`config.mk`:
```
export PLATFORM = ihp-sg13g2
export DESIGN_NAME = rv_bus_arbiter
export DESIGN_NICKNAME = d
export VERILOG_FILES = /design/src/rtl/rv_bus_arbiter.sv
export SDC_FILE = /design/constraint.sdc
export NUM_CORES = 1
export LEC_CHECK = 0
export BUFFER_PORTS_ARGS = -buffer_cell sg13g2_buf_2
export CAP_MARGIN = 0
export CORE_MARGIN = 22
export CORE_UTILIZATION = 34
export CTS_CLUSTER_DIAMETER = 150
export DETAILED_ROUTE_END_ITERATION = 10
export PLACE_DENSITY = 0.94
export SKIP_CTS_REPAIR_TIMING = 1
export SLEW_MARGIN = 0
export SYNTH_ARGS = -nofsm -noshare
export SYNTH_HDL_FRONTEND = slang
export SYNTH_SLANG_ARGS = --single-unit
export TNS_END_PERCENT = 20
```
`constraint.sdc`:
```
create_clock -name i_clk -period 1.36 [get_ports i_clk]
set_input_delay 0 -clock i_clk [delete_from_list [all_inputs] [get_ports i_clk]]
set_output_delay 0 -clock i_clk [all_outputs]
set_load 0.02 [all_outputs]
```
`src/rtl/rv_bus_arbiter.sv`:
```
// Two-requester arbiter sharing one single-beat Wishbone-style port between fetch and LSU.
// Optional fetch starvation guard: define RV_BUS_ARB_STARVE_GUARD_EN.
module rv_bus_arbiter #(
   parameter int IADDR_SPACE_BITS = 16,
   parameter int DADDR_SPACE_BITS = 32,
   parameter int STARVE_LIMIT     = 4
) (
   input  logic                        i_clk,
   input  logic                        i_reset_n,
   input  logic [IADDR_SPACE_BITS-1:0] i_fetch_addr,
   input  logic                        i_fetch_cyc,
   output logic [31:0]                 o_fetch_rdata,
   output logic                        o_fetch_ack,
   input  logic [DADDR_SPACE_BITS-1:0] i_data_addr,
   input  logic [31:0]                 i_data_wdata,
   input  logic [3:0]                  i_data_sel,
   input  logic                        i_data_we,
   input  logic                        i_data_cyc,
   output logic [31:0]                 o_data_rdata,
   output logic                        o_data_ack,
   output logic [31:0]                 o_bus_addr,
   output logic [31:0]                 o_bus_wdata,
   output logic [3:0]                  o_bus_sel,
   output logic                        o_bus_we,
   output logic                        o_bus_cyc,
   input  logic [31:0]                 i_bus_rdata,
   input  logic                        i_bus_ack,
   output logic                        o_grant_data
);

   typedef enum logic [1:0] {IDLE, GNT_I, GNT_D} state_t;

   state_t state, state_nxt;
   logic   decide;
   logic   starve_hit;
   logic   grant_d;
   logic   grant_i;

   if (STARVE_LIMIT < 1 || STARVE_LIMIT > 15) begin : g_bad_limit
      $error("rv_bus_arbiter: STARVE_LIMIT must be in 1..15");
   end

   // Data wins ties unless fetch has been passed over STARVE_LIMIT times in a row.
   assign grant_d = i_data_cyc && !(i_fetch_cyc && starve_hit);
   assign grant_i = i_fetch_cyc && !grant_d;

`ifdef RV_BUS_ARB_STARVE_GUARD_EN
   localparam logic [3:0] STARVE_LIM4 = 4'(STARVE_LIMIT);

   logic [3:0] starve_cnt, starve_cnt_nxt;

   assign starve_hit = (starve_cnt == STARVE_LIM4);

   always_comb begin
      starve_cnt_nxt = starve_cnt;
      if (decide) begin
         if (!i_fetch_cyc || grant_i) starve_cnt_nxt = 4'd0;
         else if (grant_d)            starve_cnt_nxt = starve_cnt + 4'd1;
      end
   end

   always_ff @(posedge i_clk or negedge i_reset_n) begin
      if (!i_reset_n) starve_cnt <= 4'd0;
      else            starve_cnt <= starve_cnt_nxt;
   end
`else
   assign starve_hit = 1'b0;
`endif

   always_ff @(posedge i_clk or negedge i_reset_n) begin
      if (!i_reset_n) state <= IDLE;
      else            state <= state_nxt;
   end

   // A dropped owner cyc aborts the transfer; an ack re-arbitrates in the same edge.
   always_comb begin
      state_nxt = state;
      decide    = 1'b0;
      case (state)
         IDLE:  decide = 1'b1;
         GNT_I: begin
            if (!i_fetch_cyc)   state_nxt = IDLE;
            else if (i_bus_ack) decide    = 1'b1;
         end
         GNT_D: begin
            if (!i_data_cyc)    state_nxt = IDLE;
            else if (i_bus_ack) decide    = 1'b1;
         end
         default: state_nxt = IDLE;
      endcase
      if (decide) begin
         if (grant_d)      state_nxt = GNT_D;
         else if (grant_i) state_nxt = GNT_I;
         else              state_nxt = IDLE;
      end
   end

   always_comb begin
      o_bus_cyc     = 1'b0;
      o_bus_addr    = 32'h0;
      o_bus_wdata   = 32'h0;
      o_bus_sel     = 4'h0;
      o_bus_we      = 1'b0;
      o_fetch_ack   = 1'b0;
      o_data_ack    = 1'b0;
      o_fetch_rdata = 32'h0;
      o_data_rdata  = 32'h0;
      o_grant_data  = 1'b0;
      case (state)
         GNT_I: begin
            o_bus_cyc   = i_fetch_cyc;
            o_bus_addr  = 32'(i_fetch_addr);
            o_bus_sel   = 4'hF;
            o_fetch_ack = i_fetch_cyc & i_bus_ack;
         end
         GNT_D: begin
            o_bus_cyc    = i_data_cyc;
            o_bus_addr   = 32'(i_data_addr);
            o_bus_wdata  = i_data_wdata;
            o_bus_sel    = i_data_sel;
            o_bus_we     = i_data_we;
            o_data_ack   = i_data_cyc & i_bus_ack;
            o_grant_data = 1'b1;
         end
         default: ;
      endcase
      o_fetch_rdata = o_fetch_ack ? i_bus_rdata : 32'h0;
      o_data_rdata  = o_data_ack  ? i_bus_rdata : 32'h0;
   end

endmodule

```
==> flow_results.xml, run 1 <==
<?xml version="1.0" encoding="UTF-8"?>
<metrics>
  <group name="run_status">
    <metric name="run_status" unit="">finished, final reports clean</metric>
  </group>
  <group name="floorplanning">
    <metric name="fp.dieH" unit="µm">129</metric>
    <metric name="io_pins" unit="">259</metric>
    <metric name="initial_core_util" unit="%">35.1</metric>
    <metric name="width_of_the_die" unit="µm">129</metric>
    <metric name="fp.coreArea" unit="µm²">7070</metric>
    <metric name="floorplan.die_area" unit="µm²">16700</metric>
    <metric name="rows" unit="">22</metric>
    <metric name="n_tap_cell" unit="">0</metric>
  </group>
  <group name="cells_and_area">
    <metric name="layout-drive-gt1-share" unit="%">55.8</metric>
    <metric name="num-nets-final" unit="">640</metric>
    <metric name="filler_cell_count" unit="">400</metric>
    <metric name="n_antenna_cell" unit="">0</metric>
    <metric name="largest_register_ffs" unit="">2</metric>
    <metric name="registers.top_by_ff_count" unit="">state</metric>
    <metric name="layout_top_registers" unit="">state x2</metric>
    <metric name="synthesis_to_layout_area_growth" unit="%">91.9</metric>
  </group>
  <group name="synthesis">
    <metric name="post_synth_num_cell_types" unit="">19</metric>
    <metric name="syn_inst" unit="">239</metric>
    <metric name="synth_fp_nets" unit="">361</metric>
    <metric name="ys_warn_count" unit="">1</metric>
    <metric name="cell_with_the_most_instances_after_synthesis" unit="">and2_1</metric>
    <metric name="postSynth.topFlopCell" unit="">dfrbpq_1</metric>
    <metric name="average_cell_area_after_synthesis" unit="µm²">10.4</metric>
    <metric name="ys_top_cells_by_area" unit="">and2_1, nor3_2, nand3b_1, nor2_1, buf_8</metric>
    <metric name="synth_seq_area_share" unit="%">3.95</metric>
    <metric name="netlist.area_leader.share" unit="%">17.9</metric>
    <metric name="yosys_register_bits" unit="">2</metric>
    <metric name="post-synth-top-area-cell" unit="">and2_1</metric>
    <metric name="netlist_area" unit="µm²">2480</metric>
    <metric name="ys_top_cells_by_count" unit="">and2_1, inv_1, nor2_1</metric>
  </group>
  <group name="global_route">
    <metric name="grt_max_degree" unit="">9</metric>
    <metric name="wire_length_of_the_first_global_routing_pass" unit="µm">18500</metric>
    <metric name="aggregate_global_route_resource_usage" unit="%">10.7</metric>
    <metric name="grt_antenna_before_repair" unit="">0</metric>
    <metric name="number_of_global_route_vias_before_repair" unit="">2277</metric>
    <metric name="grt_overflow" unit="">0</metric>
  </group>
  <group name="detailed_routing">
    <metric name="metal2Wirelength" unit="µm">6410</metric>
    <metric name="metal4_wirelength" unit="µm">221</metric>
    <metric name="wirelength" unit="µm">14500</metric>
    <metric name="number_of_vias_per_cell" unit="">4.61</metric>
    <metric name="drt-pass1-iter-count" unit="">4</metric>
    <metric name="antenna_violating_nets_remaining" unit="">0</metric>
    <metric name="total_via_count_after_detailed_routing" unit="">2381</metric>
    <metric name="routedWlPerCell" unit="µm">28.1</metric>
    <metric name="initialDrtViolationCount" unit="">76</metric>
    <metric name="remaining_drc_errors" unit="">0</metric>
    <metric name="detailroute.wirelength.metal3" unit="µm">7850</metric>
  </group>
  <group name="pwr">
    <metric name="power.density" unit="nW/µm²">159</metric>
    <metric name="switching_fraction_of_total_power" unit="%">44.1</metric>
    <metric name="power.total" unit="mW">0.756</metric>
    <metric name="worst_ir_drop_vdd" unit="mV">1.92</metric>
    <metric name="power.combinational.fraction" unit="%">75.2</metric>
    <metric name="clockPowerShare" unit="%">13.4</metric>
    <metric name="power.sequential.fraction" unit="%">11.4</metric>
    <metric name="p_sw" unit="mW">0.333</metric>
    <metric name="leakagePower" unit="nW">181</metric>
    <metric name="internal_power" unit="mW">0.423</metric>
  </group>
  <group name="sta">
    <metric name="setup_total_negative_slack" unit="ns">0</metric>
    <metric name="slew-limit-headroom" unit="%">89.3</metric>
    <metric name="fin_worst_skew" unit="ns">0.000134</metric>
    <metric name="fanout_violations" unit="">0</metric>
    <metric name="setup_repair_after_global_routing_missed_its_margin" unit="">no</metric>
    <metric name="finalHoldWorstSlack" unit="ns">0.0252</metric>
    <metric name="setup_viol" unit="">0</metric>
    <metric name="report.final.slew_viol_count" unit="">0</metric>
    <metric name="final_hold_violations" unit="">0</metric>
    <metric name="fin_crit_sh" unit="%">92.5</metric>
    <metric name="min_period" unit="ns">1.26</metric>
    <metric name="fmax" unit="MHz">795</metric>
    <metric name="worst_slew_pin_slew" unit="ns">0.268</metric>
  </group>
  <group name="clock_network">
    <metric name="skew_pair_late_insertion_delay" unit="ns">0.15</metric>
    <metric name="tritoncts_clock_tree" unit="">done</metric>
    <metric name="clock-sinks" unit="">2</metric>
    <metric name="clock_tree.root_cell" unit="">buf_4</metric>
    <metric name="cts_buffers" unit="">3</metric>
    <metric name="cts_htree_levels" unit="">1</metric>
    <metric name="cts.clk_slew.worst_paths" unit="ns">0.02</metric>
    <metric name="ctsLongestPathBuffers" unit="">2</metric>
  </group>
  <group name="critical_path">
    <metric name="crit_path_frequent_cell" unit="">buf_1</metric>
    <metric name="critPathArrivalTime" unit="ns">1.26</metric>
    <metric name="cpLargestDelayFamily" unit="">buffers and inverters</metric>
    <metric name="nature_of_the_critical_path_endpoint" unit="">output port</metric>
    <metric name="cp_num_buf_inv" unit="">4</metric>
    <metric name="crit_path_top_delay_cell" unit="">dfrbpq_1</metric>
    <metric name="critical_path.cell_chain" unit="">buf_1 -&gt; nor2b_2 -&gt; buf_1 -&gt; buf_1 -&gt; and2_1 -&gt; buf_2</metric>
    <metric name="critical_path_max_stage_delay" unit="ns">0.22</metric>
    <metric name="timing.critical_path.fanout_max" unit="">8</metric>
    <metric name="worstReg2RegStart" unit="">state[0]</metric>
    <metric name="r2r-end" unit="">state[0]</metric>
    <metric name="r2r_slack" unit="ns">0.73</metric>
    <metric name="setup.worst_path.start_class" unit="">flop</metric>
    <metric name="crit_required" unit="ns">1.36</metric>
    <metric name="rr_worst_depth" unit="">3</metric>
    <metric name="path_class" unit="">flop to output port</metric>
  </group>
  <group name="place">
    <metric name="io_buffer_count" unit="">258</metric>
    <metric name="final_hpwl_dp" unit="µm">13400</metric>
    <metric name="gpl.final_weighted_congestion" unit="">0.659</metric>
  </group>
  <group name="min_path">
    <metric name="min_path_type" unit="">primary input to asynchronous set/reset pin</metric>
  </group>
  <group name="job">
    <metric name="maxCapViolCount" unit="">0</metric>
  </group>
</metrics>
-- placed cells by master (no fill, tap or decap) --
master and instances:
a21o_1 4, inv_1 34, a21oi_1 2, o21ai_1 16, dlygate4sd3_1 1, buf_2 259, nand2_2 1, nor2b_1 1
nor2_1 32, nand2b_1 3, dfrbpq_1 2, nor3_2 22, buf_1 37, nor2b_2 1, and2_1 49, nor3_1 12
nand3b_1 19, nand2_1 16, inv_2 1, buf_4 4
-- through the flow --
stage	util, %	cells	area, µm²	worst slack [ns]
after global placement	66.2	510	4680	0.312
after global routing	67.4	516	4760	0.00718
final	67.4	516	4760	0.101
after floorplan	-	239	2480	0.668
after detailed placement	66.2	510	4680	0.213
after CTS	66.8	513	4720	0.0246
-- cell families (layout without fill, tap and decap cells) --
group / count (synthesis) / in the layout / share of synthesized area, %
compound gates: 22 / 22 / 8.63
flops: 2 / 2 / 3.95
buf+inv: 59 / 336 / 24.4
simple gates: 156 / 156 / 63.0
-- power groups by stage --
stage	combinational, mW	sequential, mW	clock, mW
after floorplan	0.319	0.0856	0
after CTS	0.565	0.0860	0.103
after detailed placement	0.562	0.0867	0
after global placement	0.550	0.0860	0
after global routing	0.606	0.0865	0.109
final	0.569	0.0861	0.101
-- worst reg2reg max path, delay by kind of cell (launching register included) --
| family | cells | stage delay [ns] |
|---|---|---|
| buffers and inverters | 1 | 0.14 |
| and+or+nand+nor | 1 | 0.07 |
| DFF | 1 | 0.23 |
| AOI/OAI and AO/OA | 1 | 0.07 |
-- cell type report --
cell class	instances	area (µm²)	area share (%)
Inverter	35	192	4.04
Timing Repair Buffer	298	2650	55.7
Clock buffer	3	43.5	0.915
Sequential cell	2	98.0	2.06
Multi-Input combinational cell	178	1780	37.3
-- per-layer routing --
layer / vias to the layer above / track usage (%) / part of all wire, %
Metal1: 1296 / - / -
Metal2: 1045 / 23.1 / 44
Metal3: 40 / 19.8 / 54
Metal4: 0 / 0.174 / 1.5
Metal5: - / 0 / 0
-- worst max-delay path by stage --
stage                                   end  slack (ns)     start  cells past startpoint
after detailed placement   o_data_rdata[31]        0.21  state[0]                      5
after global placement     o_data_rdata[31]        0.31  state[0]                      5
after global routing         o_bus_addr[23]       0.007  state[1]                      6
final                        o_bus_addr[27]        0.10  state[1]                      6
after CTS                  o_data_rdata[31]        0.02  state[0]                      5
after floorplan           o_fetch_rdata[15]        0.67  state[0]                      4
(Power assumes the default switching activity.)
==> run 2: changes to the inputs <==
==> constraint.sdc (replaced) <==
create_clock -name i_clk -period 1.57 [get_ports i_clk]
set_input_delay 0 -clock i_clk [delete_from_list [all_inputs] [get_ports i_clk]]
set_output_delay 0 -clock i_clk [all_outputs]
set_load 0.02 [all_outputs]
==> flow_results.xml, run 2 (synthesis gave the netlist of run 1 again) <==
<?xml version="1.0" encoding="UTF-8"?>
<metrics>
  <group name="critical_path">
    <metric name="critical_path.cell_chain" unit="">buf_1 -&gt; nor2b_2 -&gt; buf_1 -&gt; buf_2 -&gt; buf_1 -&gt; and2_1 -&gt; buf_2</metric>
    <metric name="critPathArrivalTime" unit="ns">1.31</metric>
    <metric name="timing.critical_path.fanout_max" unit="">8</metric>
    <metric name="nature_of_the_critical_path_endpoint" unit="">output port</metric>
    <metric name="worstReg2RegStart" unit="">state[1]</metric>
    <metric name="crit_path_top_delay_cell" unit="">dfrbpq_1</metric>
    <metric name="cp_num_buf_inv" unit="">5</metric>
    <metric name="crit_path_frequent_cell" unit="">buf_1</metric>
    <metric name="r2r-end" unit="">state[1]</metric>
    <metric name="r2r_slack" unit="ns">1.04</metric>
    <metric name="rr_worst_depth" unit="">2</metric>
    <metric name="cpLargestDelayFamily" unit="">buffers and inverters</metric>
    <metric name="setup.worst_path.start_class" unit="">flop</metric>
    <metric name="path_class" unit="">flop to output port</metric>
    <metric name="critical_path_max_stage_delay" unit="ns">0.20</metric>
    <metric name="crit_required" unit="ns">1.57</metric>
  </group>
  <group name="place">
    <metric name="final_hpwl_dp" unit="µm">13500</metric>
    <metric name="gpl.final_weighted_congestion" unit="">0.659</metric>
    <metric name="io_buffer_count" unit="">258</metric>
  </group>
  <group name="cells_and_area">
    <metric name="layout.cells.most_common" unit="">buf_2</metric>
    <metric name="registers.top_by_ff_count" unit="">state</metric>
    <metric name="synthesis_to_layout_area_growth" unit="%">89.5</metric>
    <metric name="n_antenna_cell" unit="">0</metric>
    <metric name="layout-drive-gt1-share" unit="%">56.5</metric>
    <metric name="layout_top_registers" unit="">state x2</metric>
    <metric name="num-nets-final" unit="">634</metric>
    <metric name="layout.cells.most_common_list" unit="">buf_2, and2_1, inv_1</metric>
    <metric name="largest_register_ffs" unit="">2</metric>
    <metric name="postLayoutCoreUtil" unit="%">66.5</metric>
  </group>
  <group name="global_route">
    <metric name="grt_max_degree" unit="">9</metric>
    <metric name="number_of_global_route_vias_before_repair" unit="">2278</metric>
    <metric name="aggregate_global_route_resource_usage" unit="%">10.9</metric>
    <metric name="grt_antenna_before_repair" unit="">0</metric>
    <metric name="grt_overflow" unit="">0</metric>
    <metric name="wire_length_of_the_first_global_routing_pass" unit="µm">18700</metric>
  </group>
  <group name="sta">
    <metric name="fmax" unit="MHz">766</metric>
    <metric name="slew-limit-headroom" unit="%">88.4</metric>
    <metric name="setup_total_negative_slack" unit="ns">0</metric>
    <metric name="fanout_violations" unit="">0</metric>
    <metric name="setup_repair_after_global_routing_missed_its_margin" unit="">no</metric>
    <metric name="fin_crit_sh" unit="%">83.1</metric>
    <metric name="fin_worst_skew" unit="ns">0.000335</metric>
    <metric name="report.final.slew_viol_count" unit="">0</metric>
    <metric name="min_period" unit="ns">1.31</metric>
    <metric name="worst_slew_pin_slew" unit="ns">0.291</metric>
    <metric name="final_hold_violations" unit="">0</metric>
    <metric name="setup_viol" unit="">0</metric>
  </group>
  <group name="clock_network">
    <metric name="tritoncts_clock_tree" unit="">done</metric>
    <metric name="cts_buffers" unit="">3</metric>
    <metric name="cts_htree_levels" unit="">1</metric>
    <metric name="clock-sinks" unit="">2</metric>
    <metric name="ctsLongestPathBuffers" unit="">2</metric>
    <metric name="clock_tree.root_cell" unit="">buf_4</metric>
    <metric name="skew_pair_late_insertion_delay" unit="ns">0.15</metric>
    <metric name="cts.clk_slew.worst_paths" unit="ns">0.02</metric>
  </group>
  <group name="detailed_routing">
    <metric name="initialDrtViolationCount" unit="">98</metric>
    <metric name="total_via_count_after_detailed_routing" unit="">2430</metric>
    <metric name="antenna_violating_nets_remaining" unit="">0</metric>
    <metric name="routedWlPerCell" unit="µm">28.6</metric>
    <metric name="drt-pass1-iter-count" unit="">4</metric>
    <metric name="number_of_vias_per_cell" unit="">4.76</metric>
    <metric name="remaining_drc_errors" unit="">0</metric>
    <metric name="wirelength" unit="µm">14600</metric>
  </group>
  <group name="floorplanning">
    <metric name="n_tap_cell" unit="">0</metric>
    <metric name="initial_core_util" unit="%">35.1</metric>
    <metric name="width_of_the_die" unit="µm">129</metric>
    <metric name="io_pins" unit="">259</metric>
    <metric name="floorplan.die_area" unit="µm²">16700</metric>
    <metric name="fp.coreArea" unit="µm²">7070</metric>
    <metric name="rows" unit="">22</metric>
    <metric name="fp.dieH" unit="µm">129</metric>
  </group>
  <group name="min_path">
    <metric name="min_path_type" unit="">primary input to flop</metric>
    <metric name="worst_hold_path.num_cells" unit="">2</metric>
    <metric name="hold_path_startpoint" unit="">i_data_cyc</metric>
    <metric name="hold_end" unit="">state[0]</metric>
  </group>
  <group name="run_status">
    <metric name="run_status" unit="">finished, final reports clean</metric>
  </group>
  <group name="job">
    <metric name="maxCapViolCount" unit="">0</metric>
  </group>
  <group name="pwr">
    <metric name="power.total" unit="mW">0.653</metric>
    <metric name="power.density" unit="nW/µm²">139</metric>
    <metric name="leakagePower" unit="nW">192</metric>
    <metric name="worst_ir_drop_vdd" unit="mV">1.58</metric>
  </group>
</metrics>
## run 2: changes by cell type in the layout (fill, tap and decap cells not counted)
cell           previous run  this run
buf_1                    37        32
buf_4                     4         3
buf_2                   259       260
dlygate4sd3_1             1         0
## run 2: per-stage QoR
step / cell area [µm²] / std cells / hold WS, ns / setup slack, ns
after floorplan: 2480 / 239 / 0.0708 / 0.878
after global placement: 4660 / 507 / 0.160 / 0.507
after detailed placement: 4660 / 507 / 0.160 / 0.439
after CTS: 4700 / 510 / 0.00315 / 0.278
after global routing: 4700 / 510 / 0.00457 / 0.152
final: 4700 / 510 / 0.00495 / 0.265
## run 2: metal layers
layer / vias to the layer above / global-route usage (%) / routed length [µm]
Metal5: - / 0 / 0
Metal4: 0 / 0 / 360
Metal3: 47 / 19.7 / 7940
Metal2: 1101 / 24.3 / 6290
Metal1: 1282 / - / -
## run 2: worst reg2reg max path: stages (launching register included)
cell      delay (ns)
dfrbpq_1        0.19
nand3b_1        0.12
a21oi_1         0.10
## run 2: worst max-delay path by stage
stage / start / to / cells after the start
2_1_floorplan: state[0] / o_fetch_rdata[15] / 4
3_3_place_gp: state[1] / o_bus_wdata[1] / 7
3_5_place_dp: state[1] / o_bus_wdata[18] / 7
4_1_cts: state[1] / o_bus_wdata[18] / 7
5_1_grt: state[1] / o_bus_wdata[21] / 7
6_report: state[1] / o_bus_wdata[1] / 7
## run 2: final cells by class
type | instances | area, µm²
clock buffers | 3 | 43.5
fillers | 361 | 2360
inverters | 35 | 192
multi-input cells | 178 | 1780
flip-flops and latches | 2 | 98.0
repair buffers | 292 | 2590
## run 2: power breakdown
group | switching, mW | internal (mW) | total (mW)
combinational | 0.267 | 0.221 | 0.489
sequential | 0.00199 | 0.0720 | 0.0740
clock | 0.0210 | 0.0691 | 0.0902
==> run 3: changes to the inputs <==
--- a/config.mk
+++ b/config.mk
@@ -8,10 +8,10 @@
 export BUFFER_PORTS_ARGS = -buffer_cell sg13g2_buf_2
 export CAP_MARGIN = 0
 export CORE_MARGIN = 22
-export CORE_UTILIZATION = 34
+export CORE_UTILIZATION = 32
 export CTS_CLUSTER_DIAMETER = 150
 export DETAILED_ROUTE_END_ITERATION = 10
-export PLACE_DENSITY = 0.94
+export PLACE_DENSITY = 0.9
 export SKIP_CTS_REPAIR_TIMING = 1
 export SLEW_MARGIN = 0
 export SYNTH_ARGS = -nofsm -noshare
==> constraint.sdc (replaced) <==
create_clock -name i_clk -period 1.3 [get_ports i_clk]
set_input_delay 0 -clock i_clk [delete_from_list [all_inputs] [get_ports i_clk]]
set_output_delay 0 -clock i_clk [all_outputs]
set_load 0.02 [all_outputs]
==> flow_results.xml, run 3 (synthesis gave the netlist of run 1 again) <==
<?xml version="1.0" encoding="UTF-8"?>
<metrics>
  <group name="cells_and_area">
    <metric name="layout.cells.most_common_list" unit="">buf_2, and2_1, buf_1</metric>
    <metric name="multi_input_comb_area" unit="µm²">1780</metric>
    <metric name="layout.cells.most_common" unit="">buf_2</metric>
    <metric name="layout_top_registers" unit="">state x2</metric>
    <metric name="largest_register_ffs" unit="">2</metric>
    <metric name="layout-drive-gt1-share" unit="%">56.2</metric>
    <metric name="synthesis_to_layout_area_growth" unit="%">91.9</metric>
    <metric name="n_antenna_cell" unit="">0</metric>
    <metric name="layout.area.seq" unit="µm²">98.0</metric>
    <metric name="filler_cell_count" unit="">443</metric>
    <metric name="num-nets-final" unit="">640</metric>
    <metric name="registers.top_by_ff_count" unit="">state</metric>
    <metric name="instances_no_fill" unit="">516</metric>
  </group>
  <group name="floorplanning">
    <metric name="fp.dieH" unit="µm">132</metric>
    <metric name="rows" unit="">23</metric>
    <metric name="width_of_the_die" unit="µm">132</metric>
    <metric name="n_tap_cell" unit="">0</metric>
    <metric name="io_pins" unit="">259</metric>
    <metric name="floorplan.die_area" unit="µm²">17400</metric>
    <metric name="initial_core_util" unit="%">32.5</metric>
    <metric name="fp.coreArea" unit="µm²">7640</metric>
  </group>
  <group name="job">
    <metric name="maxCapViolCount" unit="">0</metric>
  </group>
  <group name="sta">
    <metric name="final_hold_violations" unit="">0</metric>
    <metric name="setup_total_negative_slack" unit="ns">0</metric>
    <metric name="setup_repair_after_global_routing_missed_its_margin" unit="">no</metric>
    <metric name="min_period" unit="ns">1.20</metric>
    <metric name="report.final.slew_viol_count" unit="">0</metric>
    <metric name="fin_crit_sh" unit="%">92.0</metric>
    <metric name="final.setup.worst_slack" unit="ns">0.104</metric>
    <metric name="slew-limit-headroom" unit="%">88.5</metric>
    <metric name="worst_slew_pin_slew" unit="ns">0.289</metric>
    <metric name="finalHoldWorstSlack" unit="ns">0.00323</metric>
    <metric name="fmax" unit="MHz">836</metric>
    <metric name="fanout_violations" unit="">0</metric>
    <metric name="setup_viol" unit="">0</metric>
    <metric name="fin_worst_skew" unit="ns">0.0000490</metric>
  </group>
  <group name="critical_path">
    <metric name="timing.critical_path.fanout_max" unit="">8</metric>
    <metric name="path_class" unit="">flop to output port</metric>
    <metric name="cp_num_buf_inv" unit="">4</metric>
    <metric name="rr_worst_depth" unit="">2</metric>
    <metric name="setup.worst_path.start_class" unit="">flop</metric>
    <metric name="critPathArrivalTime" unit="ns">1.20</metric>
    <metric name="nature_of_the_critical_path_endpoint" unit="">output port</metric>
    <metric name="critical_path.cell_chain" unit="">buf_1 -&gt; nand2b_1 -&gt; buf_2 -&gt; buf_1 -&gt; nor3_1 -&gt; buf_2</metric>
    <metric name="crit_path_top_delay_cell" unit="">dfrbpq_1</metric>
    <metric name="critical_path_depth_in_cells" unit="">6</metric>
    <metric name="crit_required" unit="ns">1.30</metric>
    <metric name="critical_path_max_stage_delay" unit="ns">0.21</metric>
    <metric name="cpLargestDelayFamily" unit="">buffers and inverters</metric>
  </group>
  <group name="detailed_routing">
    <metric name="routedWlPerCell" unit="µm">27.4</metric>
    <metric name="metal2Wirelength" unit="µm">6860</metric>
    <metric name="detailroute.wirelength.metal3" unit="µm">7070</metric>
    <metric name="wirelength" unit="µm">14200</metric>
    <metric name="initialDrtViolationCount" unit="">144</metric>
    <metric name="maxUsedRoutingLayer" unit="">Metal5</metric>
    <metric name="metal4_wirelength" unit="µm">226</metric>
    <metric name="antenna_violating_nets_remaining" unit="">0</metric>
    <metric name="drt-pass1-iter-count" unit="">4</metric>
    <metric name="remaining_drc_errors" unit="">0</metric>
    <metric name="total_via_count_after_detailed_routing" unit="">2458</metric>
    <metric name="number_of_vias_per_cell" unit="">4.76</metric>
  </group>
  <group name="place">
    <metric name="io_buffer_count" unit="">258</metric>
    <metric name="dp_slack" unit="ns">0.212</metric>
    <metric name="gpl.final_weighted_congestion" unit="">0.676</metric>
    <metric name="final_hpwl_dp" unit="µm">13200</metric>
    <metric name="placed_cells_incl_taps" unit="">510</metric>
  </group>
  <group name="clock_network">
    <metric name="cts_htree_levels" unit="">1</metric>
    <metric name="clock_tree.root_cell" unit="">buf_4</metric>
    <metric name="skew_pair_late_insertion_delay" unit="ns">0.15</metric>
    <metric name="cts.clk_slew.worst_paths" unit="ns">0.02</metric>
    <metric name="cts_buffers" unit="">3</metric>
    <metric name="ctsLongestPathBuffers" unit="">2</metric>
    <metric name="clock-sinks" unit="">2</metric>
    <metric name="tritoncts_clock_tree" unit="">done</metric>
  </group>
  <group name="pwr">
    <metric name="power.total" unit="mW">0.792</metric>
    <metric name="power.density" unit="nW/µm²">166</metric>
    <metric name="worst_ir_drop_vdd" unit="mV">1.65</metric>
    <metric name="leakagePower" unit="nW">218</metric>
  </group>
  <group name="global_route">
    <metric name="number_of_global_route_vias_before_repair" unit="">2348</metric>
    <metric name="grt_antenna_before_repair" unit="">0</metric>
    <metric name="aggregate_global_route_resource_usage" unit="%">10.4</metric>
    <metric name="grt_max_degree" unit="">9</metric>
    <metric name="grt_overflow" unit="">0</metric>
    <metric name="wire_length_of_the_first_global_routing_pass" unit="µm">19200</metric>
  </group>
  <group name="run_status">
    <metric name="run_status" unit="">finished, final reports clean</metric>
  </group>
  <group name="min_path">
    <metric name="min_path_type" unit="">primary input to flop</metric>
    <metric name="worst_hold_path.num_cells" unit="">2</metric>
  </group>
</metrics>
[run 3: through the flow]
step,util (%),cell area (µm²)
global route,62.3,4760
detailed placement,61.4,4690
finish,62.3,4760
CTS,62.0,4740
global placement,61.4,4690
floorplan,-,2480
[run 3: path summary, 6_finish.rpt]
path / from / endpoint / slack [ns]
setup / recovery: state[0] / o_fetch_rdata[19] / 0.10
hold / removal: i_data_cyc / state[0] / 0.003
setup reg to reg: state[1] / state[1] / 0.80
hold reg to reg: state[0] / state[1] / 0.32
max in group asynchronous: i_reset_n / state[0] / 1.26
min in group asynchronous: i_reset_n / state[1] / 0.02
[run 3: power by group]
group	internal, mW	total (mW)	switching [mW]
clock	0.0833	0.105	0.0217
combinational	0.273	0.597	0.324
sequential	0.0869	0.0894	0.00243
[run 3: area by class of cell]
| class | count | area share, % |
|---|---|---|
| multi-input combinational | 178 | 37.3 |
| inverter | 35 | 4.04 |
| timing repair buffer | 298 | 55.7 |
| clock buffer | 3 | 0.915 |
| sequential | 2 | 2.06 |
[run 3: per-layer routing]
metal	up-vias	global-route usage, %
Metal5	-	0
Metal4	3	0
Metal3	59	17.6
Metal2	1104	24.7
Metal1	1292	-
